Note: the PDK is modified. The flow below ran on ASAP7 with modified .lib files, in which the cells' delays, pin capacitances and power were randomly rescaled. The results are therefore not those of the original ASAP7. The other PDK files (.lef, .gds, wire RC) are unchanged.

$ cat src/rtl/mips_ctrl_pkg.sv
// Shared encodings for the multicycle MIPS controller: opcodes, FSM state codes,
// ALU operation classes (also consumed by ALU control) and the control-vector layout.
package mips_ctrl_pkg;

    localparam logic [5:0] OP_RTYPE = 6'b000000;
    localparam logic [5:0] OP_LW    = 6'b100011;
    localparam logic [5:0] OP_SW    = 6'b101011;
    localparam logic [5:0] OP_BNZ   = 6'b000101;
    localparam logic [5:0] OP_ADDI  = 6'b001000;

    // {ALUop2,ALUop1}
    localparam logic [1:0] ALUOP_ADD   = 2'b00;
    localparam logic [1:0] ALUOP_BNZ   = 2'b01;
    localparam logic [1:0] ALUOP_RTYPE = 2'b10;
    localparam logic [1:0] ALUOP_ITYPE = 2'b11;

    typedef enum logic [3:0] {
        ST_FETCH      = 4'd0,
        ST_DECODE     = 4'd1,
        ST_MEMADDR    = 4'd2,
        ST_MEMREAD    = 4'd3,
        ST_MEMWB      = 4'd4,
        ST_MEMWRITE   = 4'd5,
        ST_EXECUTE    = 4'd6,
        ST_RTYPE_WB   = 4'd7,
        ST_BRANCH     = 4'd8,
        ST_ITYPE_EXEC = 4'd9,
        ST_ITYPE_WB   = 4'd10,
        ST_TRAP       = 4'd11
    } state_t;

    typedef struct packed {
        logic       PCWrite;
        logic       PCWriteCond;
        logic       IorD;
        logic       MemRead;
        logic       MemWrite;
        logic       MemtoReg;
        logic       IRWrite;
        logic       RegWrite;
        logic       RegDst;
        logic       ALUSrcA;
        logic [1:0] ALUSrcB;
        logic [1:0] ALUop;
        logic [1:0] PCSource;
    } ctrl_t;

endpackage

$ cat src/rtl/multicycle_control_outdec.sv
// Moore output decode for the multicycle controller; only the FETCH strobes
// IRWrite/PCWrite look at memReady so a stalled fetch never advances the PC.
module multicycle_control_outdec
    import mips_ctrl_pkg::*;
(
    input  state_t i_state,
    input  logic   i_memReady,
    output ctrl_t  o_ctrl
);

    always_comb begin
        o_ctrl = '0;
        case (i_state)
            ST_FETCH: begin
                o_ctrl.MemRead  = 1'b1;
                o_ctrl.IRWrite  = i_memReady;
                o_ctrl.PCWrite  = i_memReady;
                o_ctrl.ALUSrcB  = 2'b01;
                o_ctrl.ALUop    = ALUOP_ADD;
                o_ctrl.PCSource = 2'b00;
            end
            ST_DECODE: begin
                o_ctrl.ALUSrcB = 2'b11;
                o_ctrl.ALUop   = ALUOP_ADD;
            end
            ST_MEMADDR: begin
                o_ctrl.ALUSrcA = 1'b1;
                o_ctrl.ALUSrcB = 2'b10;
                o_ctrl.ALUop   = ALUOP_ADD;
            end
            ST_MEMREAD: begin
                o_ctrl.MemRead = 1'b1;
                o_ctrl.IorD    = 1'b1;
            end
            ST_MEMWB: begin
                o_ctrl.RegWrite = 1'b1;
                o_ctrl.MemtoReg = 1'b1;
            end
            ST_MEMWRITE: begin
                o_ctrl.MemWrite = 1'b1;
                o_ctrl.IorD     = 1'b1;
            end
            ST_EXECUTE: begin
                o_ctrl.ALUSrcA = 1'b1;
                o_ctrl.ALUSrcB = 2'b00;
                o_ctrl.ALUop   = ALUOP_RTYPE;
            end
            ST_RTYPE_WB: begin
                o_ctrl.RegWrite = 1'b1;
                o_ctrl.RegDst   = 1'b1;
            end
            ST_BRANCH: begin
                o_ctrl.ALUSrcA     = 1'b1;
                o_ctrl.ALUop       = ALUOP_BNZ;
                o_ctrl.PCWriteCond = 1'b1;
                o_ctrl.PCSource    = 2'b01;
            end
            ST_ITYPE_EXEC: begin
                o_ctrl.ALUSrcA = 1'b1;
                o_ctrl.ALUSrcB = 2'b10;
                o_ctrl.ALUop   = ALUOP_ITYPE;
            end
            ST_ITYPE_WB: o_ctrl.RegWrite = 1'b1;
            default: ;  // TRAP and unused codes keep every strobe low
        endcase
    end

endmodule

$ cat src/rtl/multicycle_control.sv
// Multicycle MIPS control FSM: next-state logic, opcode latch and state register.
// Define ILLEGAL_TRAP_EN to send unknown opcodes to a sticky TRAP state.
module multicycle_control
    import mips_ctrl_pkg::*;
#(
    parameter int OPCODE_W = 6
) (
    input  logic                clk,
    input  logic                reset,
    input  logic [OPCODE_W-1:0] inpOpcode,
    input  logic                memReady,
    output logic                ALUop1,
    output logic                ALUop2,
    output logic                PCWrite,
    output logic                PCWriteCond,
    output logic                IorD,
    output logic                MemRead,
    output logic                MemWrite,
    output logic                MemtoReg,
    output logic                IRWrite,
    output logic                RegWrite,
    output logic                RegDst,
    output logic                ALUSrcA,
    output logic [1:0]          ALUSrcB,
    output logic [1:0]          PCSource,
    output logic [3:0]          state_o,
    output logic                illegalOp
);

    localparam logic [OPCODE_W-1:0] L_RTYPE = OPCODE_W'(OP_RTYPE);
    localparam logic [OPCODE_W-1:0] L_LW    = OPCODE_W'(OP_LW);
    localparam logic [OPCODE_W-1:0] L_SW    = OPCODE_W'(OP_SW);
    localparam logic [OPCODE_W-1:0] L_BNZ   = OPCODE_W'(OP_BNZ);
    localparam logic [OPCODE_W-1:0] L_ADDI  = OPCODE_W'(OP_ADDI);

    state_t                r_state;
    state_t                w_next;
    logic [OPCODE_W-1:0]   r_opcode;
    ctrl_t                 w_ctrl;

    always_comb begin
        w_next = r_state;
        case (r_state)
            ST_FETCH:      if (memReady) w_next = ST_DECODE;
            ST_DECODE: begin
                if (inpOpcode == L_RTYPE)                          w_next = ST_EXECUTE;
                else if (inpOpcode == L_LW || inpOpcode == L_SW)   w_next = ST_MEMADDR;
                else if (inpOpcode == L_BNZ)                       w_next = ST_BRANCH;
                else if (inpOpcode == L_ADDI)                      w_next = ST_ITYPE_EXEC;
`ifdef ILLEGAL_TRAP_EN
                else                                               w_next = ST_TRAP;
`else
                else                                               w_next = ST_FETCH;
`endif
            end
            // Live inpOpcode may already belong to the next fetch; use the latched copy.
            ST_MEMADDR:    w_next = (r_opcode == L_SW) ? ST_MEMWRITE : ST_MEMREAD;
            ST_MEMREAD:    if (memReady) w_next = ST_MEMWB;
            ST_MEMWRITE:   if (memReady) w_next = ST_FETCH;
            ST_EXECUTE:    w_next = ST_RTYPE_WB;
            ST_ITYPE_EXEC: w_next = ST_ITYPE_WB;
            ST_RTYPE_WB,
            ST_ITYPE_WB,
            ST_MEMWB,
            ST_BRANCH:     w_next = ST_FETCH;
`ifdef ILLEGAL_TRAP_EN
            ST_TRAP:       w_next = ST_TRAP;
`endif
            default:       w_next = ST_FETCH;
        endcase
    end

    always_ff @(posedge clk) begin
        if (reset) begin
            r_state  <= ST_FETCH;
            r_opcode <= '0;
        end else begin
            r_state <= w_next;
            if (r_state == ST_DECODE) r_opcode <= inpOpcode;
        end
    end

`ifdef ILLEGAL_TRAP_EN
    logic r_illegal;

    always_ff @(posedge clk) begin
        if (reset)                  r_illegal <= 1'b0;
        else if (w_next == ST_TRAP) r_illegal <= 1'b1;
    end

    assign illegalOp = r_illegal;
`else
    assign illegalOp = 1'b0;
`endif

    multicycle_control_outdec u_outdec (
        .i_state    (r_state),
        .i_memReady (memReady),
        .o_ctrl     (w_ctrl)
    );

    assign PCWrite     = w_ctrl.PCWrite;
    assign PCWriteCond = w_ctrl.PCWriteCond;
    assign IorD        = w_ctrl.IorD;
    assign MemRead     = w_ctrl.MemRead;
    assign MemWrite    = w_ctrl.MemWrite;
    assign MemtoReg    = w_ctrl.MemtoReg;
    assign IRWrite     = w_ctrl.IRWrite;
    assign RegWrite    = w_ctrl.RegWrite;
    assign RegDst      = w_ctrl.RegDst;
    assign ALUSrcA     = w_ctrl.ALUSrcA;
    assign ALUSrcB     = w_ctrl.ALUSrcB;
    assign PCSource    = w_ctrl.PCSource;
    assign ALUop2      = w_ctrl.ALUop[1];
    assign ALUop1      = w_ctrl.ALUop[0];
    assign state_o     = r_state;

endmodule

$ cat config.mk
export PLATFORM = asap7
export DESIGN_NAME = multicycle_control
export DESIGN_NICKNAME = d
export VERILOG_FILES = /design/src/rtl/mips_ctrl_pkg.sv /design/src/rtl/multicycle_control_outdec.sv /design/src/rtl/multicycle_control.sv
export SDC_FILE = /design/constraint.sdc
export NUM_CORES = 1
export LEC_CHECK = 0
export BUFFER_PORTS_ARGS = -buffer_cell BUFx2_ASAP7_75t_R
export CAP_MARGIN = 0
export CORE_MARGIN = 1
export CORE_UTILIZATION = 38
export CORNER = TC
export DETAILED_ROUTE_END_ITERATION = 12
export PLACE_DENSITY = 0.69
export SYNTH_ARGS = -nofsm -noshare
export SYNTH_HDL_FRONTEND = slang
export SYNTH_HIERARCHICAL = 1
export SYNTH_MINIMUM_KEEP_SIZE = 0
export SYNTH_SLANG_ARGS = --single-unit
export TC_NLDM_LIB_FILES = /design/modified/asap7sc7p5t_AO_RVT_TT_nldm_211120.lib /design/modified/asap7sc7p5t_INVBUF_RVT_TT_nldm_220122.lib /design/modified/asap7sc7p5t_OA_RVT_TT_nldm_211120.lib /design/modified/asap7sc7p5t_SIMPLE_RVT_TT_nldm_211120.lib /design/modified/asap7sc7p5t_SEQ_RVT_TT_nldm_220123.lib
$ cat constraint.sdc
# times in ps, capacitances in fF
create_clock -name clk -period 311 [get_ports clk]
set_input_delay 62.2 -clock clk [delete_from_list [all_inputs] [get_ports clk]]
set_output_delay 62.2 -clock clk [all_outputs]
set_load 1 [all_outputs]
$ cat asap7_excerpts/config.mk
# Excerpt of asap7/config.mk
# The design's config.mk overrides what is set with ?=.
export DONT_USE_CELLS          = *x1p*_ASAP7* *xp*_ASAP7*
export DONT_USE_CELLS          += SDF* ICG*
export IO_PLACER_H             ?= M4
export IO_PLACER_V             ?= M5
export MIN_ROUTING_LAYER       ?= M2
export MIN_CLK_ROUTING_LAYER   ?= M4
export MAX_ROUTING_LAYER       ?= M7
$ cat asap7_excerpts/tech.lef
# Excerpt of asap7/lef/asap7_tech_1x_201209.lef
LAYER M1
  TYPE ROUTING ;
  DIRECTION VERTICAL ;
  PITCH 0.036 ;
  WIDTH 0.018 ;
END M1
LAYER M2
  TYPE ROUTING ;
  DIRECTION HORIZONTAL ;
  WIDTH 0.018 ;
  PITCH 0.045 0.036 ;
END M2
LAYER M3
  TYPE ROUTING ;
  DIRECTION VERTICAL ;
  PITCH 0.036 ;
  WIDTH 0.018 ;
END M3
LAYER M4
  TYPE ROUTING ;
  DIRECTION HORIZONTAL ;
  PITCH 0.048 ;
  WIDTH 0.024 ;
END M4
LAYER M5
  TYPE ROUTING ;
  DIRECTION VERTICAL ;
  PITCH 0.048 ;
  WIDTH 0.024 ;
END M5
LAYER M6
  TYPE ROUTING ;
  DIRECTION HORIZONTAL ;
  PITCH 0.064 ;
  WIDTH 0.032 ;
END M6
LAYER M7
  TYPE ROUTING ;
  DIRECTION VERTICAL ;
  PITCH 0.064 ;
  WIDTH 0.032 ;
  TYPE ROUTING ;
  DIRECTION VERTICAL ;
END M7
# Excerpt of asap7/lef/asap7sc7p5t_28_R_1x_220121a.lef
SITE asap7sc7p5t
  CLASS CORE ;
  SIZE 0.054 BY 0.270 ;
END asap7sc7p5t
$ cat asap7_excerpts/setRC.tcl
# Excerpt of asap7/setRC.tcl
# Resistance in kohm and capacitance in fF, per um of wire. Final timing uses extracted values instead.
set_layer_rc -layer M2 -resistance 4.62311E-02 -capacitance 1.84542E-01
set_layer_rc -layer M3 -resistance 3.63251E-02 -capacitance 1.53955E-01
set_layer_rc -layer M4 -resistance 2.03083E-02 -capacitance 1.89434E-01
set_layer_rc -layer M5 -resistance 1.93005E-02 -capacitance 1.71593E-01
set_layer_rc -layer M6 -resistance 1.18619E-02 -capacitance 1.76146E-01
set_layer_rc -layer M7 -resistance 1.25311E-02 -capacitance 1.47030E-01
set_wire_rc -signal -resistance 3.23151E-02 -capacitance 1.73323E-01
set_wire_rc -clock -resistance 5.13971E-02 -capacitance 1.44549E-01
$ cat asap7_excerpts/modified/cells.lib
/* modified .lib (not the original values) */
/* An excerpt, not the whole library; the values are the modified ones that the flow read. It holds,
   for a selection of cell families, the type with the most total area after synthesis of run 1. It
   also covers part of the worst setup path after synthesis of run 1. Delay tables are given for
   some arcs of that path, cut to the rows and columns near its slews and loads. Where several
   tables fit an arc's edges, the slowest sets its delay; tables that set no delay on this path are
   left out. Further tables are examples, with their first few index points only. All files have the
   units and conditions of the first. Everything else is left out. */
/* /design/modified/asap7sc7p5t_AO_RVT_TT_nldm_211120.lib (modified) */
library (asap7sc7p5t_AO_RVT_TT_nldm_211120) {
  delay_model : table_lookup;
  capacitive_load_unit (1,ff);
  leakage_power_unit : "1pW";
  time_unit : "1ps";
  voltage_unit : "1V";
  nom_voltage : 0.7;
  lu_table_template (delay_template_7x7_x1) {
    variable_1 : input_net_transition;
    variable_2 : total_output_net_capacitance;
  }
  cell (AOI221x1_ASAP7_75t_R) {
    area : 0.20412;
    leakage_power () {
      value : 288.6;
    }
    pin (Y) {
      direction : output;
      function : "(!A1 * !B1 * !C) + (!A1 * !B2 * !C) + (!A2 * !B1 * !C) + (!A2 * !B2 * !C)";
      timing () {
        related_pin : "A1";
        timing_sense : negative_unate;
        timing_type : combinational;
        cell_rise (delay_template_7x7_x1) {
          index_1 ("5, 10, 20");
          index_2 ("0.72, 1.44, 2.88");
          values ( \
            "10.1843, 13.2386, 19.2725", \
            "11.1213, 14.2009, 20.2596", \
            "12.7063, 15.802, 21.8965" \
          );
        }
      }
    }
    pin (A1) {
      direction : input;
      capacitance : 0.82934;
      rise_capacitance : 0.813636;
      fall_capacitance : 0.82934;
    }
    pin (A2) {
      direction : input;
      capacitance : 0.785334;
      rise_capacitance : 0.77718;
      fall_capacitance : 0.785334;
    }
    pin (B1) {
      direction : input;
      capacitance : 0.829042;
      rise_capacitance : 0.817347;
      fall_capacitance : 0.829042;
    }
    pin (B2) {
      direction : input;
      capacitance : 0.790639;
      rise_capacitance : 0.784806;
      fall_capacitance : 0.790639;
    }
    pin (C) {
      direction : input;
      capacitance : 0.817099;
      rise_capacitance : 0.817099;
      fall_capacitance : 0.816407;
    }
  }
}
/* /design/modified/asap7sc7p5t_INVBUF_RVT_TT_nldm_220122.lib (modified) */
library (asap7sc7p5t_INVBUF_RVT_TT_nldm_211120) {
  lu_table_template (delay_template_7x7_x1) {
    variable_1 : input_net_transition;
    variable_2 : total_output_net_capacitance;
  }
  cell (BUFx2_ASAP7_75t_R) {
    area : 0.0729;
    leakage_power () {
      value : 212.825;
    }
    pin (Y) {
      direction : output;
      function : "A";
      timing () {
        related_pin : "A";
        timing_sense : positive_unate;
        timing_type : combinational;
        cell_rise (delay_template_7x7_x1) {
          index_1 ("5, 10");
          index_2 ("1.44, 2.88, 5.76");
          values ( \
            "12.5115, 14.9611, 19.3753", \
            "13.8249, 16.223, 20.7181" \
          );
        }
      }
    }
    pin (A) {
      direction : input;
      capacitance : 0.635792;
      rise_capacitance : 0.635792;
      fall_capacitance : 0.635734;
    }
  }
  cell (INVx1_ASAP7_75t_R) {
    area : 0.04374;
    leakage_power () {
      value : 116.642;
    }
    pin (Y) {
      direction : output;
      function : "!A";
      timing () {
        related_pin : "A";
        timing_sense : negative_unate;
        timing_type : combinational;
        cell_rise (delay_template_7x7_x1) {
          index_1 ("40, 80, 160");
          index_2 ("5.76, 11.52");
          values ( \
            "55.1474, 86.2679", \
            "74.961, 107.575", \
            "103.184, 146.418" \
          );
        }
      }
    }
    pin (A) {
      direction : input;
      capacitance : 0.855501;
      rise_capacitance : 0.855501;
      fall_capacitance : 0.855113;
    }
  }
}
/* /design/modified/asap7sc7p5t_OA_RVT_TT_nldm_211120.lib (modified) */
library (asap7sc7p5t_OA_RVT_TT_nldm_211120) {
  lu_table_template (delay_template_7x7_x1) {
    variable_1 : input_net_transition;
    variable_2 : total_output_net_capacitance;
  }
  power_lut_template (power_template_7x7_x1) {
    variable_1 : input_transition_time;
    variable_2 : total_output_net_capacitance;
  }
  cell (OA211x2_ASAP7_75t_R) {
    area : 0.11664;
    leakage_power () {
      value : 220.24;
    }
    pin (Y) {
      direction : output;
      function : "(A1 * B * C) + (A2 * B * C)";
      internal_power () {
        related_pin : "C";
        when : "(!A1 * A2 * B)";
        rise_power (power_template_7x7_x1) {
          index_1 ("5, 10, 20");
          index_2 ("1.44, 2.88, 5.76");
          values ( \
            "0.116769, 0.120604, 0.125505", \
            "0.115546, 0.119468, 0.124705", \
            "0.114675, 0.118296, 0.123218" \
          );
        }
      }
    }
    pin (A1) {
      direction : input;
      capacitance : 0.449045;
      rise_capacitance : 0.444473;
      fall_capacitance : 0.449045;
    }
    pin (A2) {
      direction : input;
      capacitance : 0.475555;
      rise_capacitance : 0.475319;
      fall_capacitance : 0.475555;
    }
    pin (B) {
      direction : input;
      capacitance : 0.362307;
      rise_capacitance : 0.362307;
      fall_capacitance : 0.356545;
    }
    pin (C) {
      direction : input;
      capacitance : 0.372098;
      rise_capacitance : 0.372098;
      fall_capacitance : 0.364188;
    }
  }
  cell (OAI22x1_ASAP7_75t_R) {
    area : 0.1458;
    pin (Y) {
      direction : output;
      function : "(!A1 * !A2) + (!B1 * !B2)";
      timing () {
        related_pin : "B2";
        timing_sense : negative_unate;
        timing_type : combinational;
        when : "(A1 * !A2 * !B1)";
        cell_fall (delay_template_7x7_x1) {
          index_1 ("20, 40, 80");
          index_2 ("0.72, 1.44");
          values ( \
            "13.871, 16.5281", \
            "17.1856, 20.2688", \
            "21.7488, 25.7754" \
          );
        }
      }
    }
    pin (A1) {
      direction : input;
      capacitance : 0.984648;
      rise_capacitance : 0.969882;
      fall_capacitance : 0.984648;
    }
    pin (A2) {
      direction : input;
      capacitance : 1.11154;
      rise_capacitance : 1.11154;
      fall_capacitance : 1.10979;
    }
    pin (B1) {
      direction : input;
      capacitance : 0.900448;
      rise_capacitance : 0.898903;
      fall_capacitance : 0.900448;
    }
    pin (B2) {
      direction : input;
      capacitance : 1.03205;
      rise_capacitance : 1.03205;
      fall_capacitance : 1.0178;
    }
  }
}
/* /design/modified/asap7sc7p5t_SIMPLE_RVT_TT_nldm_211120.lib (modified) */
library (asap7sc7p5t_SIMPLE_RVT_TT_nldm_211120) {
  lu_table_template (delay_template_7x7_x1) {
    variable_1 : input_net_transition;
    variable_2 : total_output_net_capacitance;
  }
  power_lut_template (power_template_7x7_x1) {
    variable_1 : input_transition_time;
    variable_2 : total_output_net_capacitance;
  }
  cell (AND3x1_ASAP7_75t_R) {
    area : 0.08748;
    leakage_power () {
      value : 130.988;
    }
    pin (Y) {
      direction : output;
      function : "(A * B * C)";
      timing () {
        related_pin : "A";
        timing_sense : positive_unate;
        timing_type : combinational;
        cell_rise (delay_template_7x7_x1) {
          index_1 ("5, 10, 20");
          index_2 ("0.72, 1.44, 2.88");
          values ( \
            "16.4274, 19.2642, 24.1157", \
            "17.3993, 20.2715, 25.0673", \
            "19.5488, 22.3385, 27.1815" \
          );
        }
      }
    }
    pin (A) {
      direction : input;
      capacitance : 0.60155;
      rise_capacitance : 0.600884;
      fall_capacitance : 0.60155;
    }
    pin (B) {
      direction : input;
      capacitance : 0.564075;
      rise_capacitance : 0.564075;
      fall_capacitance : 0.551923;
    }
    pin (C) {
      direction : input;
      capacitance : 0.563336;
      rise_capacitance : 0.563336;
      fall_capacitance : 0.550063;
    }
  }
  cell (NAND2x1_ASAP7_75t_R) {
    area : 0.08748;
    leakage_power () {
      value : 187.945;
    }
    pin (Y) {
      direction : output;
      function : "(!A) + (!B)";
      timing () {
        related_pin : "B";
        timing_sense : negative_unate;
        timing_type : combinational;
        cell_rise (delay_template_7x7_x1) {
          index_1 ("20, 40, 80");
          index_2 ("2.88, 5.76, 11.52");
          values ( \
            "20.6129, 31.0769, 51.949", \
            "27.1964, 38.0527, 58.7876", \
            "37.0243, 50.8531, 72.2439" \
          );
        }
      }
    }
    pin (A) {
      direction : input;
      capacitance : 0.990183;
      rise_capacitance : 0.990183;
      fall_capacitance : 0.953971;
    }
    pin (B) {
      direction : input;
      capacitance : 0.990331;
      rise_capacitance : 0.988843;
      fall_capacitance : 0.990331;
    }
  }
  cell (NOR2x1_ASAP7_75t_R) {
    area : 0.08748;
    leakage_power () {
      value : 116.529;
    }
    pin (Y) {
      direction : output;
      function : "(!A * !B)";
      timing () {
        related_pin : "A";
        timing_sense : negative_unate;
        timing_type : combinational;
        cell_rise (delay_template_7x7_x1) {
          index_1 ("5, 10");
          index_2 ("0.72, 1.44, 2.88");
          values ( \
            "7.78677, 10.1407, 14.778", \
            "9.04829, 11.4208, 16.0822" \
          );
        }
      }
    }
    pin (A) {
      direction : input;
      capacitance : 1.11151;
      rise_capacitance : 1.06975;
      fall_capacitance : 1.11151;
    }
    pin (B) {
      direction : input;
      capacitance : 1.12907;
      rise_capacitance : 1.12907;
      fall_capacitance : 1.12633;
    }
  }
  cell (OR3x1_ASAP7_75t_R) {
    area : 0.08748;
    leakage_power () {
      value : 213.379;
    }
    pin (Y) {
      direction : output;
      function : "(A) + (B) + (C)";
      timing () {
        related_pin : "A";
        timing_sense : positive_unate;
        timing_type : combinational;
        cell_rise (delay_template_7x7_x1) {
          index_1 ("5, 10, 20");
          index_2 ("0.72, 1.44, 2.88");
          values ( \
            "10.5107, 12.9284, 17.5228", \
            "11.8345, 14.2476, 18.8492", \
            "14.1058, 16.5247, 21.1314" \
          );
        }
      }
      internal_power () {
        related_pin : "C";
        rise_power (power_template_7x7_x1) {
          index_1 ("5, 10");
          index_2 ("0.72, 1.44, 2.88");
          values ( \
            "0.0724488, 0.07548, 0.0780953", \
            "0.0697776, 0.0727525, 0.0758422" \
          );
        }
      }
    }
    pin (A) {
      direction : input;
      capacitance : 0.567849;
      rise_capacitance : 0.567849;
      fall_capacitance : 0.565836;
    }
    pin (B) {
      direction : input;
      capacitance : 0.53094;
      rise_capacitance : 0.520073;
      fall_capacitance : 0.53094;
    }
    pin (C) {
      direction : input;
      capacitance : 0.531214;
      rise_capacitance : 0.519334;
      fall_capacitance : 0.531214;
    }
  }
  cell (TIELOx1_ASAP7_75t_R) {
    area : 0.04374;
    leakage_power () {
      value : 4.12242;
    }
    pin (L) {
      direction : output;
      function : "0";
    }
  }
  cell (XOR2x2_ASAP7_75t_R) {
    area : 0.16038;
    leakage_power () {
      value : 342.192;
    }
    pin (Y) {
      direction : output;
      function : "(A * !B) + (!A * B)";
      timing () {
        related_pin : "A";
        timing_sense : positive_unate;
        timing_type : combinational;
        when : "!B";
        cell_rise (delay_template_7x7_x1) {
          index_1 ("5, 10, 20");
          index_2 ("1.44, 2.88, 5.76");
          values ( \
            "19.9337, 23.3144, 29.1083", \
            "20.9776, 24.3559, 30.1497", \
            "22.9131, 26.2757, 32.0493" \
          );
        }
      }
    }
    pin (A) {
      direction : input;
      capacitance : 1.11421;
      rise_capacitance : 1.01537;
      fall_capacitance : 1.11421;
    }
    pin (B) {
      direction : input;
      capacitance : 1.17616;
      rise_capacitance : 1.17616;
      fall_capacitance : 1.16685;
    }
  }
}
/* /design/modified/asap7sc7p5t_SEQ_RVT_TT_nldm_220123.lib (modified) */
library (asap7sc7p5t_SEQ_RVT_TT_nldm_220123) {
  lu_table_template (delay_template_7x7) {
    variable_1 : input_net_transition;
    variable_2 : total_output_net_capacitance;
  }
  power_lut_template (passive_power_template_7x1) {
    variable_1 : input_transition_time;
  }
  cell (DFFHQNx1_ASAP7_75t_R) {
    area : 0.2916;
    leakage_power () {
      value : 613.398;
    }
    pin (QN) {
      direction : output;
      function : "IQN";
      timing () {
        related_pin : "CLK";
        timing_sense : non_unate;
        timing_type : rising_edge;
        cell_fall (delay_template_7x7) {
          index_1 ("5, 10");
          index_2 ("2.88, 5.76");
          values ( \
            "60.1238, 72.7986", \
            "61.8968, 74.572" \
          );
        }
      }
    }
    pin (CLK) {
      direction : input;
      capacitance : 0.436757;
      rise_capacitance : 0.43651;
      fall_capacitance : 0.436757;
      internal_power () {
        when : "(!D * !QN)";
        fall_power (passive_power_template_7x1) {
          index_1 ("5, 10, 20");
          values ( \
            "0.487761, 0.484844, 0.47983" \
          );
        }
      }
    }
    pin (D) {
      direction : input;
      capacitance : 0.514116;
      rise_capacitance : 0.514116;
      fall_capacitance : 0.51125;
    }
    ff (IQN,IQNN) {
      clocked_on : "CLK";
      next_state : "!D";
    }
  }
}
Results with the modified .lib:
Yosys cells after proc, flatten, opt, wreduce, memory -nomap -nowiden
Index checks and enable logic that the tools add are counted.

Output and inout port bits: 21. Word-level logic and storage cells: 50. Input bits: 9. Register bits after elaboration: 10.

Mux-type cells: 21. Eq/ne operators: 18. Reduce and logical (&&, ||, !) cells: 9.

Operators with widths (count): 2-to-1 mux 4 bit (7); case mux 4 bit (7 select lines) (1); equality test 6 bit (second input constant) (3); equality test 4 x 3 -> 1 bit (second input constant) (4); equality test 4 bit (second input constant) (3); case mux 2 bit (3 select lines) (2); 2-to-1 mux 1 bit (10); equality test 4 x 2 -> 1 bit (second input constant) (2); equality test 6 x 3 -> 1 bit (second input constant) (1); equality test 6 x 4 -> 1 bit (second input constant) (1); zero test 6 bit (1); != test 2 bit (second input constant) (3); OR reduction 2 bit (3); equality test 4 x 1 -> 1 bit (second input constant) (1); zero test 4 bit (1); OR reduction 4 bit (1); 2-to-1 mux 3 bit (1); AND reduction 3 bit (1); OR reduction 3 bit (1); logical OR 1 bit (1).

Longest topological paths before layout
Gate-level depths: netlist of run 1.

Depth after elaboration: 6. Depth in mapped cells: 7. Depth with buffers taken out: 5.

Cells and area by module
The synthesis of run 1 kept the hierarchy.

Modules (own cells, without submodules): multicycle_control (cells an instance 77, area each 9.258 µm², sequential area each 2.916 µm², times used 1); multicycle_control_outdec (cells an instance 32, area each 3.412 µm², sequential area each 0.000 µm², times used 1).

Worst setup path before layout of run 1
OpenSTA, ideal clock, no wires.

Path type: reg2out. Start point: register r_state[3] (netlist: state_o[3]). End point: output ALUop2. Slack: 36.9 ps. Required time: 248.8 ps. Arrival time: 211.9 ps. Path buffers: 0. Cell stages (with the launch flop): 5. Cell sequence: DFFHQNx1 > INVx1 > INVx2 > NAND2x1 > OAI22x1.

Word-level cells in the longest chain between the ends: 2. Elaborated cells between the ends (all ways): 4. Classes of those cells: eq/ne: 3; mux: 1.

Ends and longest elaborated chain: start: declaration (line multicycle_control.sv:36) `state_t r_state;`; start signal: assignment (line multicycle_control.sv:78) `r_state <= w_next;`; equality test 4 bit / equality test 4 x 3 -> 1 bit (equally long branches) (line multicycle_control_outdec.sv:13) `case (i_state)`; case mux 2 bit (3 select lines) * (line multicycle_control_outdec.sv:13); end: declaration (line multicycle_control.sv:13) `output logic ALUop2,`.

Every way passes the cells marked *; elsewhere a longest branch is shown, timed or not.

Final worst setup path of run 1
Start point: register r_state[1] (netlist: state_o[1]). End point: output ALUSrcA.

Word-level cells in the longest chain between the ends: 3. Elaborated cells between the ends (all ways): 6. Classes of those cells: eq/ne: 4; mux: 1; reduce/logical: 1.

Ends and longest elaborated chain: equality test 4 x 2 -> 1 bit (tied with other cells) (line multicycle_control_outdec.sv:13); OR reduction 4 bit (no source line) *; 2-to-1 mux 1 bit * (line multicycle_control_outdec.sv:13); end: declaration (line multicycle_control.sv:23) `output logic ALUSrcA,`.

Marks and branches as above.

Cells and area after synthesis of run 1, for the excerpt's cell types
Instances and area: DFFHQNx1 (count 10, area of all instances 2.916 µm²); OR3x1 (count 10, area of all instances 0.875 µm²); OA211x2 (count 7, area of all instances 0.816 µm²); AND3x1 (count 9, area of all instances 0.787 µm²); NAND2x1 (count 9, area of all instances 0.787 µm²); BUFx2 (count 10, area of all instances 0.729 µm²); AOI221x1 (count 3, area of all instances 0.612 µm²); INVx1 (count 10, area of all instances 0.437 µm²); NOR2x1 (count 5, area of all instances 0.437 µm²); XOR2x2 (count 2, area of all instances 0.321 µm²); OAI22x1 (count 2, area of all instances 0.292 µm²); TIELOx1 (count 2, area of all instances 0.087 µm²); types not in the excerpt (21) (count 30, area of all instances 3.572 µm²); all cells (count 109, area of all instances 12.670 µm²).

Cell delays on the worst setup path before layout of run 1
OpenSTA, ideal clock, no wires.

Path type: reg2out. Clock arrival at the launching flip-flop: 0.0 ps.

Arc by arc: DFFHQNx1 (timing arc CLK to QN, edge in and out rise to fall, input transition 0.0 ps, output load 3.84 fF, arc delay 62.6 ps, output arrival 62.6 ps); INVx1 (timing arc A to Y, edge in and out fall to rise, input transition 41.9 ps, output load 8.34 fF, arc delay 70.0 ps, output arrival 132.6 ps); INVx2 (timing arc A to Y, edge in and out rise to fall, input transition 107.5 ps, output load 2.69 fF, arc delay 33.7 ps, output arrival 166.4 ps); NAND2x1 (timing arc B to Y, edge in and out fall to rise, input transition 40.3 ps, output load 3.13 fF, arc delay 28.2 ps, output arrival 194.6 ps); OAI22x1 (timing arc B2 to Y, edge in and out rise to fall, input transition 33.6 ps, output load 1.00 fF, arc delay 17.3 ps, output arrival 211.9 ps).

Arrival time: 211.9 ps. Required time: 248.8 ps. Slack: 36.9 ps.

Results with the modified .lib:
==> summary.md, run 1 <==
| Metric | Value |
|---|---|
| Largest net degree at the start of global routing | `13` |
| Worst R2R Start | `state_o[0]$_SDFFE_PP0P_` |
| Critical Setup Path Class | `reg2out` |
| Global-route wire length before repair | `397 µm` |
| Post-route total power | `293 µW` |
| GR Overflow Total | `0` |
| Max-Cap Viols | `0` |
| FFs w/ async S/R, synth | `0` |
| F_max | `3.39 GHz` |
| Max-slew headroom | `0.670` |
| WP data required | `249 ps` |
| Area of the die | `60.4 µm²` |
| Crit path arrival time | `233 ps` |
| Vias in the first global route | `970` |
| Critical path endpoint category | `output port` |
| Critical Path Source | `state_o[1]$_SDFFE_PP0P_` |
| DR WL/cell | `1.43 µm` |
| Clock Tree Buf Depth | `2` |
| Cell area power density | `19300 mW/mm²` |
| Min-delay src | `reset` |
| Final ANT Viol Nets | `0` |
| Yosys warns | `33` |
| Vias per cell | `5.84` |
| Share of cells above drive strength 1 | `0.458` |
| P&R area growth vs syn | `19.9%` |
| Hold-fix buffers, CTS | `0` |
| Nets@finish | `141` |
| CTS tree | `done` |
| Rows | `21` |
| Reg clk slew, reported paths | `16 ps` |
| H-tree depth | `1` |
| Cell Area, Synth | `12.7 µm²` |
| Total wire length | `248 µm` |
| Hold Crit Class | `in2reg` |
| Status | `finished clean` |
| Post CTS Setup Buffer Count | `0` |
| Setup tns final | `0 ps` |
| Die height | `7.77 µm` |
| M4 Wirelength | `18 µm` |
| WL M2 | `91 µm` |
| VDD IR-drop max | `7.95 mV` |
| Setup violators final | `0` |
| Fin Clk Skew | `3.14 ps` |
| Root buffer cell | `BUFx2` |
| Die span in x | `7.77 µm` |
| Critical Path Fanout Max | `10` |
| Clk Latency, worst-skew pair | `29 ps` |
| Final core occ | `0.468` |
| Top FF cell, synth | `DFFHQNx1` |
| Detail Placement HPWL | `199 µm` |
| Initial core utilization | `0.390` |
| Tcrit/Tclk final | `0.950` |
| Leakage | `0.0261 µW` |
| Final count of pins violating max slew | `0` |
| Drt pass-1 iters | `2` |
| Critical path launch point type | `register` |
| Mapped Nets | `118` |
| Post-layout min period | `295 ps` |
| Final hold vios | `0` |
| Synthesized instance count | `109` |
| IO buf count | `27` |
| Antenna diode count | `0` |
| Syn Area/Cell | `0.116 µm²` |
| First DRT Iteration DRCs | `16` |
| Io pins | `30` |
| Cts repair resizes | `0` |
| Slew @ Worst Pin | `106 ps` |
| Unique masters post-synth | `33` |
| CTS Buf Count | `3` |
| Core outline area | `32.5 µm²` |
| M3 WL post-DR | `118 µm` |
| Placer Congestion | `0.473` |
| DRC | `0` |
| Register area share after synthesis | `0.230` |
| Via count | `1010` |
| RSZ-0062 raised after global routing | `no` |
| Total GRT Usage | `0.0506` |
| Seq cells post-synth | `10` |
| CTS Sinks | `10` |
==> synthesized netlist by cell type (all sizes together) (2+ instances only) <==
| cell | n | area (µm²) |
|---|---|---|
| OA21 | 2 | 0.204 |
| BUF | 14 | 1.37 |
| XOR2 | 3 | 0.496 |
| NOR2 | 5 | 0.437 |
| OR2 | 4 | 0.437 |
| OR3 | 10 | 0.875 |
| AND3 | 9 | 0.787 |
| AO21 | 3 | 0.262 |
| AND5 | 2 | 0.233 |
| OAI22 | 2 | 0.292 |
| TIELO | 2 | 0.0875 |
| AOI221 | 3 | 0.612 |
| NAND2 | 10 | 0.933 |
| OA211 | 7 | 0.816 |
| OAI21 | 2 | 0.233 |
| DFFHQN | 10 | 2.92 |
| INV | 16 | 0.977 |
==> worst paths after layout <==
kind                              end  slack [ps]  cells past startpoint
max                           ALUSrcA          16                      5
min           state_o[1]$_SDFFE_PP0P_          41                      2
max reg2reg   state_o[3]$_SDFFE_PP0P_          52                      5
min reg2reg  r_opcode[3]$_SDFFE_PP0P_          63                      2
==> per-stage QoR <==
stage	instances	hold slack [ps]	setup slack [ps]	cell area [µm²]
2_1_floorplan	109	57.5	36.9	12.7
3_3_place_gp	169	61.2	52.3	14.9
3_5_place_dp	169	61.9	46.4	14.9
4_1_cts	173	41.0	15.7	15.2
5_1_grt	173	41.8	8.04	15.2
6_report	173	40.5	15.7	15.2
==> where the power goes <==
group          internal, µW  switching [µW]
Clock                  8.33            13.3
Sequential             57.5            18.6
Combinational          82.6             113
==> cell usage in the layout (no fill, tap or decap), types with 2 or more instances in the layout <==
cell / netlist / layout
BUFx2: 10 / 30
OAI22x1: 2 / 2
OR3x1: 10 / 10
AOI221x1: 3 / 3
AND3x1: 9 / 9
INVx2: 2 / 2
XOR2x2: 2 / 2
TIELOx1: 2 / 2
AO21x1: 3 / 3
OA211x2: 7 / 7
OA21x2: 2 / 2
OR2x2: 3 / 3
BUFx3: 1 / 5
NOR2x1: 5 / 5
AND5x1: 2 / 2
NAND2x1: 9 / 9
OAI21x1: 2 / 2
DFFHQNx1: 10 / 10
INVx1: 10 / 11
==> cell type report <==
cell class / instances / area, µm²
fillers: 181 / 17.3
multi-input cells: 67 / 7.32
flip-flops and latches: 10 / 2.92
repair buffers: 32 / 2.41
well taps: 42 / 1.22
inverters: 16 / 0.977
clock buffers: 3 / 0.219
tie cells: 2 / 0.0875
clock inverters: 1 / 0.0437
==> per-layer routing <==
metal / vias to the layer above / share of wire / GRT usage
M6: 0 / 0 / 0
M2: 521 / 0.37 / 0.113
M4: 26 / 0.073 / 0.0217
M5: 0 / 0.077 / 0.0240
M3: 60 / 0.48 / 0.0911
M1: 403 / - / -
M7: - / 0 / 0
==> sequential cells by signal (all words and copies together) (netlist names) <==
register  flops
r_opcode      6
state_o       4
==> cells by family after synthesis <==
| kind of cell | after synthesis | share of synthesized area |
|---|---|---|
| simple gates | 43 | 0.320 |
| buf+inv | 30 | 0.185 |
| compound gates | 21 | 0.219 |
| flops | 10 | 0.230 |
| xor+xnor | 3 | 0.0391 |
| other cells | 2 | 0.00690 |
==> critical path: stages, from the launching register on <==
cell and delay [ps]:
DFFHQNx1 61, INVx2 58, INVx8 22, OR3x1 31, OAI21x1 11, BUFx2 18
(Power assumes the default switching activity.)
==> run 2: changes to the inputs <==
ABC_AREA = 1   (was default)
PLACE_DENSITY = 0.68   (was 0.69)
RECOVER_POWER = 25   (was default)
Results with the modified .lib:
==> summary.md, run 2 <==
| Metric | Value |
|---|---|
| Status | `finished clean (unchanged)` |
| Synthesized instance count | `124 (was 109)` |
| Core outline area | `33.7 µm² (was 32.5 µm²)` |
| Io pins | `30 (unchanged)` |
| Critical Setup Path Class | `reg2out (unchanged)` |
| CTS Buf Count | `3 (unchanged)` |
| VDD IR-drop max | `1.43 mV (was 7.95 mV)` |
| Hold Crit Class | `in2reg (unchanged)` |
| Commonest non-fill, non-tap cell in the layout | `BUFx2 (unchanged)` |
| Syn Area/Cell | `0.110 µm² (was 0.116 µm²)` |
| NetSw | `52.7 µW (was 144 µW)` |
| Final ANT Viol Nets | `0 (unchanged)` |
| Setup tns final | `0 ps (unchanged)` |
| Via count | `1093 (was 1010)` |
| Critical Path Fanout Max | `8 (was 10)` |
| Total GRT Usage | `0.0523 (was 0.0506)` |
| Vias per cell | `5.55 (was 5.84)` |
| Reg power frac | `0.369 (was 0.260)` |
| Unique masters post-synth | `30 (was 33)` |
| Crit path arrival time | `238 ps (was 233 ps)` |
| Count leader, synth | `NOR2x1` |
| Share of cells above drive strength 1 | `0.387 (was 0.458)` |
| IO buf count | `27 (unchanged)` |
| Worst reg-to-reg path cell count | `6 (was 5)` |
| Register area share after synthesis | `0.214 (was 0.230)` |
| Placer Congestion | `0.477 (was 0.473)` |
| Slew @ Worst Pin | `104 ps (was 106 ps)` |
| Clock Tree Buf Depth | `2 (unchanged)` |
| Tcrit/Tclk final | `0.964 (was 0.950)` |
| Post-synth top area cell | `DFFHQNx1 (unchanged)` |
| Share of the synthesized area in the top cell type | `0.214 (was 0.230)` |
| Clock group share of total power | `0.184 (was 0.074)` |
| Final count of pins violating max slew | `0 (unchanged)` |
| Die span in x | `7.99 µm (was 7.77 µm)` |
| First DRT Iteration DRCs | `16 (unchanged)` |
| Levels on crit path | `5 (unchanged)` |
| Rows | `21 (unchanged)` |
| Clk Latency, worst-skew pair | `29 ps (about the same)` |
| Fin area | `17.0 µm² (was 15.2 µm²)` |
| Number of flip-flops in the largest register | `6 (unchanged)` |
| Antenna diode count | `0 (unchanged)` |
| Critical path's top delay family | `flip-flops (was buffers and inverters)` |
| FF-to-FF End | `r_opcode[4]$_SDFFE_PP0P_ (was state_o[3]$_SDFFE_PP0P_)` |
| Yosys warns | `33 (unchanged)` |
| Synth cell count leaders | `19 x NOR2x1, 17 x NAND2x1, 13 x AOI21x1, 10 x DFFHQNx1, 10 x INVx1 (was 10 x BUFx2, 10 x DFFHQNx1, 10 x INVx1, 10 x OR3x1)` |
| Top FF cell, synth | `DFFHQNx1 (unchanged)` |
| GR Overflow Total | `0 (unchanged)` |
| CP Cell Sequence | `INVx3, NOR2x1, NAND2x1, OAI21x1, BUFx2 (was INVx2, INVx8, OR3x1, OAI21x1, BUFx2)` |
| Die height | `7.99 µm (was 7.77 µm)` |
| P&R area growth vs syn | `25.1% (was 19.9%)` |
| Setup violators final | `0 (unchanged)` |
| Drt pass-1 iters | `2 (unchanged)` |
| RSZ-0062 raised after global routing | `no (unchanged)` |
| Largest net degree at the start of global routing | `14 (was 13)` |
| Setup slack, reg-to-reg | `49 ps (was 52 ps)` |
| DRC | `0 (unchanged)` |
| CTS tree | `done (unchanged)` |
| Logic pwr share | `0.447 (was 0.666)` |
| Most frequent cells in the layout | `31 x BUFx2, 19 x NOR2x1, 18 x NAND2x1, 13 x AOI21x1, 12 x INVx1 (was 30 x BUFx2, 11 x INVx1, 10 x OR3x1, 10 x DFFHQNx1)` |
| Root buffer cell | `BUFx2 (unchanged)` |
| Vias in the first global route | `1029 (was 970)` |
| Critical path launch point type | `register (unchanged)` |
| Leakage | `0.0308 µW (was 0.0261 µW)` |
| Cell Area, Synth | `13.6 µm² (was 12.7 µm²)` |
| Bufs and invs on worst path | `2 (was 3)` |
| Total wire length | `258 µm (was 248 µm)` |
| F_max | `3.34 GHz (was 3.39 GHz)` |
| Worst R2R Start | `state_o[0]$_SDFFE_PP0P_ (unchanged)` |
| Nets@finish | `165 (was 141)` |
| Fin Clk Skew | `1.64 ps (was 3.14 ps)` |
| Final std cells w/o fill | `197 (was 173)` |
| Global-route wire length before repair | `444 µm (was 397 µm)` |
| Top cells by area, synth | `DFFHQNx1 21%, NOR2x1 12%, AOI21x1 11% (was DFFHQNx1 23%, OR3x1 6.9%, OA211x2 6.4%)` |
| Max-Cap Viols | `0 (unchanged)` |
| Post-layout min period | `300 ps (was 295 ps)` |
| Critical path endpoint category | `output port (unchanged)` |
| Internal power | `66.3 µW (was 148 µW)` |
| Seq cells post-synth | `10 (unchanged)` |
| H-tree depth | `1 (unchanged)` |
| Most flops, register | `r_opcode (unchanged)` |
| Max-slew headroom | `0.674 (was 0.670)` |
| Final hold vios | `0 (unchanged)` |
| WP data required | `249 ps (about the same)` |
| Area of the die | `63.8 µm² (was 60.4 µm²)` |
| Mapped Nets | `133 (was 118)` |
| Initial core utilization | `0.404 (was 0.390)` |
| Detail Placement HPWL | `211 µm (was 199 µm)` |
| Crit-path slowest cell | `DFFHQNx1 (unchanged)` |
| Placed insts | `189 (was 169)` |
| Critical Path Source | `state_o[2]$_SDFFE_PP0P_ (was state_o[1]$_SDFFE_PP0P_)` |
| Switching share of power | `0.443 (was 0.493)` |
| CTS Sinks | `10 (unchanged)` |
| Critical Path End | `IorD (was ALUSrcA)` |
| FFs w/ async S/R, synth | `0 (unchanged)` |
| Cell area power density | `6990 mW/mm² (was 19300 mW/mm²)` |
| CP peak stage delay | `76 ps (was 61 ps)` |
| Reg clk slew, reported paths | `14 ps (was 16 ps)` |
| DR WL/cell | `1.31 µm (was 1.43 µm)` |
| Dpl cell area | `16.5 µm² (was 14.9 µm²)` |
-- run 2: cell count changes after synthesis, moves of 3 or more --
cell,delta
OA211x2,-7
AOI211x1,+3
NAND2x1,+8
BUFx2,-5
AND2x2,+5
AOI221x1,-3
AND3x1,-4
AOI21x1,+12
AO21x1,+4
OR3x1,-8
NOR2x1,+14
-- run 2: area by class of cell --
cell class                 instances  area, µm²
fill                             205       16.7
multi-input combinational         88       8.98
sequential                        10       2.92
timing repair buffer              33       2.54
tap                               42       1.22
inverter                          18       1.02
clock buffer                       3      0.219
tie                                2     0.0875
clock inverter                     1     0.0437
-- run 2: power by group through the flow --
stage	combinational [µW]	clock (µW)	sequential [µW]
final	53.2	21.9	43.9
after CTS	54.5	22.3	44.0
after global placement	54.1	0	44.9
after global routing	56.4	23.8	44.2
after detailed placement	54.4	0	45.0
after floorplan	42.1	0	46.7
-- run 2: through the flow --
stage / hold slack [ps] / total power, µW / worst slack (ps) / utilization
3_3_place_gp: 50.8 / 98.9 / 43.0 / 0.489
5_1_grt: 46.8 / 124 / 2.46 / 0.506
3_5_place_dp: 50.9 / 99.5 / 42.4 / 0.489
6_report: 47.3 / 119 / 11.2 / 0.506
4_1_cts: 47.2 / 121 / 8.23 / 0.497
2_1_floorplan: 49.3 / 88.8 / 36.6 / -
-- run 2: cells by family (layout without fill, tap and decap cells) --
group,Yosys count,after routing,synth area share
DFF,10,10,0.214
and+or+nand+nor,58,58,0.403
AOI/OAI and AO/OA,30,30,0.261
other,2,2,0.00642
buffers and inverters,24,55,0.116
-- run 2: timing repair --
action	in CTS	in global routing
gates resized for setup	0	0
endpoints found under the setup margin	0	2
hold buffers	0	0
setup buffers	0	4
hold endpoints to repair	0	0
-- run 2: worst min-delay path by stage --
stage	end	from	cells after the start	slack, ps
after floorplan	r_opcode[1]$_SDFFE_PP0P_	r_opcode[1]$_SDFFE_PP0P_	1	49
after global placement	r_opcode[3]$_SDFFE_PP0P_	r_opcode[3]$_SDFFE_PP0P_	1	51
after detailed placement	r_opcode[1]$_SDFFE_PP0P_	r_opcode[1]$_SDFFE_PP0P_	1	51
after CTS	state_o[1]$_SDFFE_PP0P_	reset	2	47
after global routing	state_o[1]$_SDFFE_PP0P_	reset	2	47
final	state_o[1]$_SDFFE_PP0P_	reset	2	47
-- run 2: worst reg2reg max path: stages, from the launching register on --
cell      delay, ps
DFFHQNx1         51
BUFx2            27
INVx6            25
NAND2x1          29
NOR2x2           18
INVx1            56
OA21x2           44
-- run 2: per-layer routing --
| layer | vias up | wire [µm] | global-route usage |
|---|---|---|---|
| M7 | - | 0 | 0 |
| M6 | 0 | 0 | 0 |
| M5 | 0 | 15 | 0.0292 |
| M4 | 21 | 21 | 0.0158 |
| M3 | 58 | 116 | 0.0941 |
| M2 | 560 | 105 | 0.118 |
| M1 | 454 | - | - |
==> run 3: changes to the inputs <==
ABC_AREA = default   (was 1)
CORE_MARGIN = 3   (was 1)
PLACE_DENSITY = 0.69   (was 0.68)
RECOVER_POWER = 100   (was 25)
Results with the modified .lib:
==> summary.md, run 3 (synthesis results as in run 1) <==
| Metric | Value |
|---|---|
| Total GRT Usage | `0.0261 (was 0.0523)` |
| Critical path endpoint category | `output port (unchanged)` |
| P&R area growth vs syn | `20.7% (was 25.1%)` |
| Drt pass-1 iters | `2 (unchanged)` |
| Number of flip-flops in the largest register | `6 (unchanged)` |
| GR Overflow Total | `0 (unchanged)` |
| Setup violators final | `0 (unchanged)` |
| RSZ-0062 raised after global routing | `no (unchanged)` |
| Worst R2R Start | `state_o[1]$_SDFFE_PP0P_ (was state_o[0]$_SDFFE_PP0P_)` |
| CTS Sinks | `10 (unchanged)` |
| DR WL/cell | `1.74 µm (was 1.31 µm)` |
| Via count | `1007 (was 1093)` |
| Hold-fix buffers, CTS | `0 (unchanged)` |
| Final hold slack | `40.8 ps (was 47.3 ps)` |
| Io pins | `30 (unchanged)` |
| F_max | `3.42 GHz (was 3.34 GHz)` |
| M3 WL post-DR | `141 µm (was 116 µm)` |
| Total wire length | `301 µm (was 258 µm)` |
| Detail Placement HPWL | `252 µm (was 211 µm)` |
| Initial core utilization | `0.410 (was 0.404)` |
| Area of the die | `139 µm² (was 63.8 µm²)` |
| Largest net degree at the start of global routing | `13 (was 14)` |
| Global-route wire length before repair | `455 µm (was 444 µm)` |
| Most flops, register | `r_opcode (unchanged)` |
| Commonest non-fill, non-tap cell in the layout | `BUFx2 (unchanged)` |
| Min-delay src | `reset (unchanged)` |
| Root buffer cell | `BUFx2 (unchanged)` |
| Hold Crit Class | `in2reg (unchanged)` |
| DRC | `0 (unchanged)` |
| IO buf count | `27 (unchanged)` |
| M4 Wirelength | `37 µm (was 21 µm)` |
| Max-Cap Viols | `0 (unchanged)` |
| Die height | `11.8 µm (was 7.99 µm)` |
| Die span in x | `11.8 µm (was 7.99 µm)` |
| Leakage | `0.0263 µW (was 0.0308 µW)` |
| Final hold vios | `0 (unchanged)` |
| Nets@finish | `143 (was 165)` |
| Crit path arrival time | `230 ps (was 238 ps)` |
| First DRT Iteration DRCs | `24 (was 16)` |
| Critical Setup Path Class | `reg2out (unchanged)` |
| WP data required | `249 ps (about the same)` |
| Final count of pins violating max slew | `0 (unchanged)` |
| WL M2 | `106 µm (was 105 µm)` |
| Placer Congestion | `0.459 (was 0.477)` |
| CTS tree | `done (unchanged)` |
| Clk Latency, worst-skew pair | `29 ps (about the same)` |
| Clock Tree Buf Depth | `2 (unchanged)` |
| VDD IR-drop max | `8.01 mV (was 1.43 mV)` |
| Slew @ Worst Pin | `83.3 ps (was 104 ps)` |
| Tcrit/Tclk final | `0.939 (was 0.964)` |
| Antenna diode count | `0 (unchanged)` |
| Critical Path Fanout Max | `5 (was 8)` |
| Critical path launch point type | `register (unchanged)` |
| Worst reg-to-reg path cell count | `6 (unchanged)` |
| Post-layout min period | `292 ps (was 300 ps)` |
| Cell area power density | `19400 mW/mm² (was 6990 mW/mm²)` |
| Critical Path Source | `state_o[3]$_SDFFE_PP0P_ (was state_o[2]$_SDFFE_PP0P_)` |
| Fin Clk Skew | `1.70 ps (was 1.64 ps)` |
| Status | `finished clean (unchanged)` |
| Vias per cell | `5.82 (was 5.55)` |
| Rows | `20 (was 21)` |
| Most frequent cells in the layout | `34 x BUFx2, 12 x INVx1, 10 x OR3x1, 10 x DFFHQNx1 (was 31 x BUFx2, 19 x NOR2x1, 18 x NAND2x1, 13 x AOI21x1, 12 x INVx1)` |
| Core outline area | `30.9 µm² (was 33.7 µm²)` |
| Final ANT Viol Nets | `0 (unchanged)` |
| Hold path depth | `2 (unchanged)` |
| Reg clk slew, reported paths | `14 ps (about the same)` |
| CTS Buf Count | `3 (unchanged)` |
| Vias in the first global route | `948 (was 1029)` |
| Share of cells above drive strength 1 | `0.459 (was 0.387)` |
| Max-slew headroom | `0.740 (was 0.674)` |
| Setup tns final | `0 ps (unchanged)` |
| H-tree depth | `1 (unchanged)` |
==> run 3: changes by cell type in the layout (fill, tap and decap cells not counted), moves of 4 or more <==
cell	change
AND3x1	+4
NOR2x1	-14
AO21x1	-4
NAND2x1	-9
OA211x2	+7
OR3x1	+8
AND2x2	-5
AOI21x1	-12
==> run 3: report_power, final <==
part	internal [µW]	total [µW]	switching (µW)
Sequential	57.5	71.8	14.4
Combinational	84.8	204	119
Clock	8.32	21.5	13.2
Total	151	297	146
==> run 3: area by class of cell <==
| class | instances | area (µm²) |
|---|---|---|
| clock inverters | 1 | 0.0437 |
| repair buffers | 34 | 2.58 |
| inverters | 16 | 0.962 |
| tie cells | 2 | 0.0875 |
| fillers | 184 | 15.6 |
| well taps | 40 | 1.17 |
| clock buffers | 3 | 0.219 |
| multi-input cells | 67 | 7.32 |
| flip-flops and latches | 10 | 2.92 |
==> run 3: worst max-delay path, stage by stage (launching register included) <==
cell      delay (ps)
DFFHQNx1          70
INVx1             29
INVx1             37
NAND2x1           24
OAI22x1           22
BUFx2             17
==> run 3: timing repair <==
item                       CTS  global route
setup endpoints to repair    0             3
gates resized for setup      0             0
setup buffers                0             3
==> run 3: through the flow <==
stage | std cells | total power [µW] | setup slack, ps | area [µm²] | utilization
after floorplan | 109 | 248 | 36.9 | 12.7 | -
after global placement | 166 | 271 | 42.4 | 14.8 | 0.478
after detailed placement | 166 | 272 | 36.6 | 14.8 | 0.478
after CTS | 170 | 294 | 2.51 | 15.0 | 0.487
after global routing | 173 | 312 | 7.58 | 15.3 | 0.495
final | 173 | 297 | 19.0 | 15.3 | 0.495
==> run 3: path summary, 6_finish.rpt <==
| kind | end | slack, ps |
|---|---|---|
| min reg2reg | r_opcode[3]$_SDFFE_PP0P_ | 63 |
| min | state_o[0]$_SDFFE_PP0P_ | 41 |
| max reg2reg | state_o[2]$_SDFFE_PP0P_ | 61 |
| max | RegWrite | 19 |
==> run 3: per-layer routing <==
layer | part of all wire | vias to the layer above | GRT usage
M7 | 0 | - | 0
M6 | 0 | 0 | 0
M5 | 0.053 | 0 | 0.00795
M4 | 0.12 | 21 | 0.0197
M3 | 0.47 | 59 | 0.0504
M2 | 0.35 | 519 | 0.0500
M1 | - | 408 | -
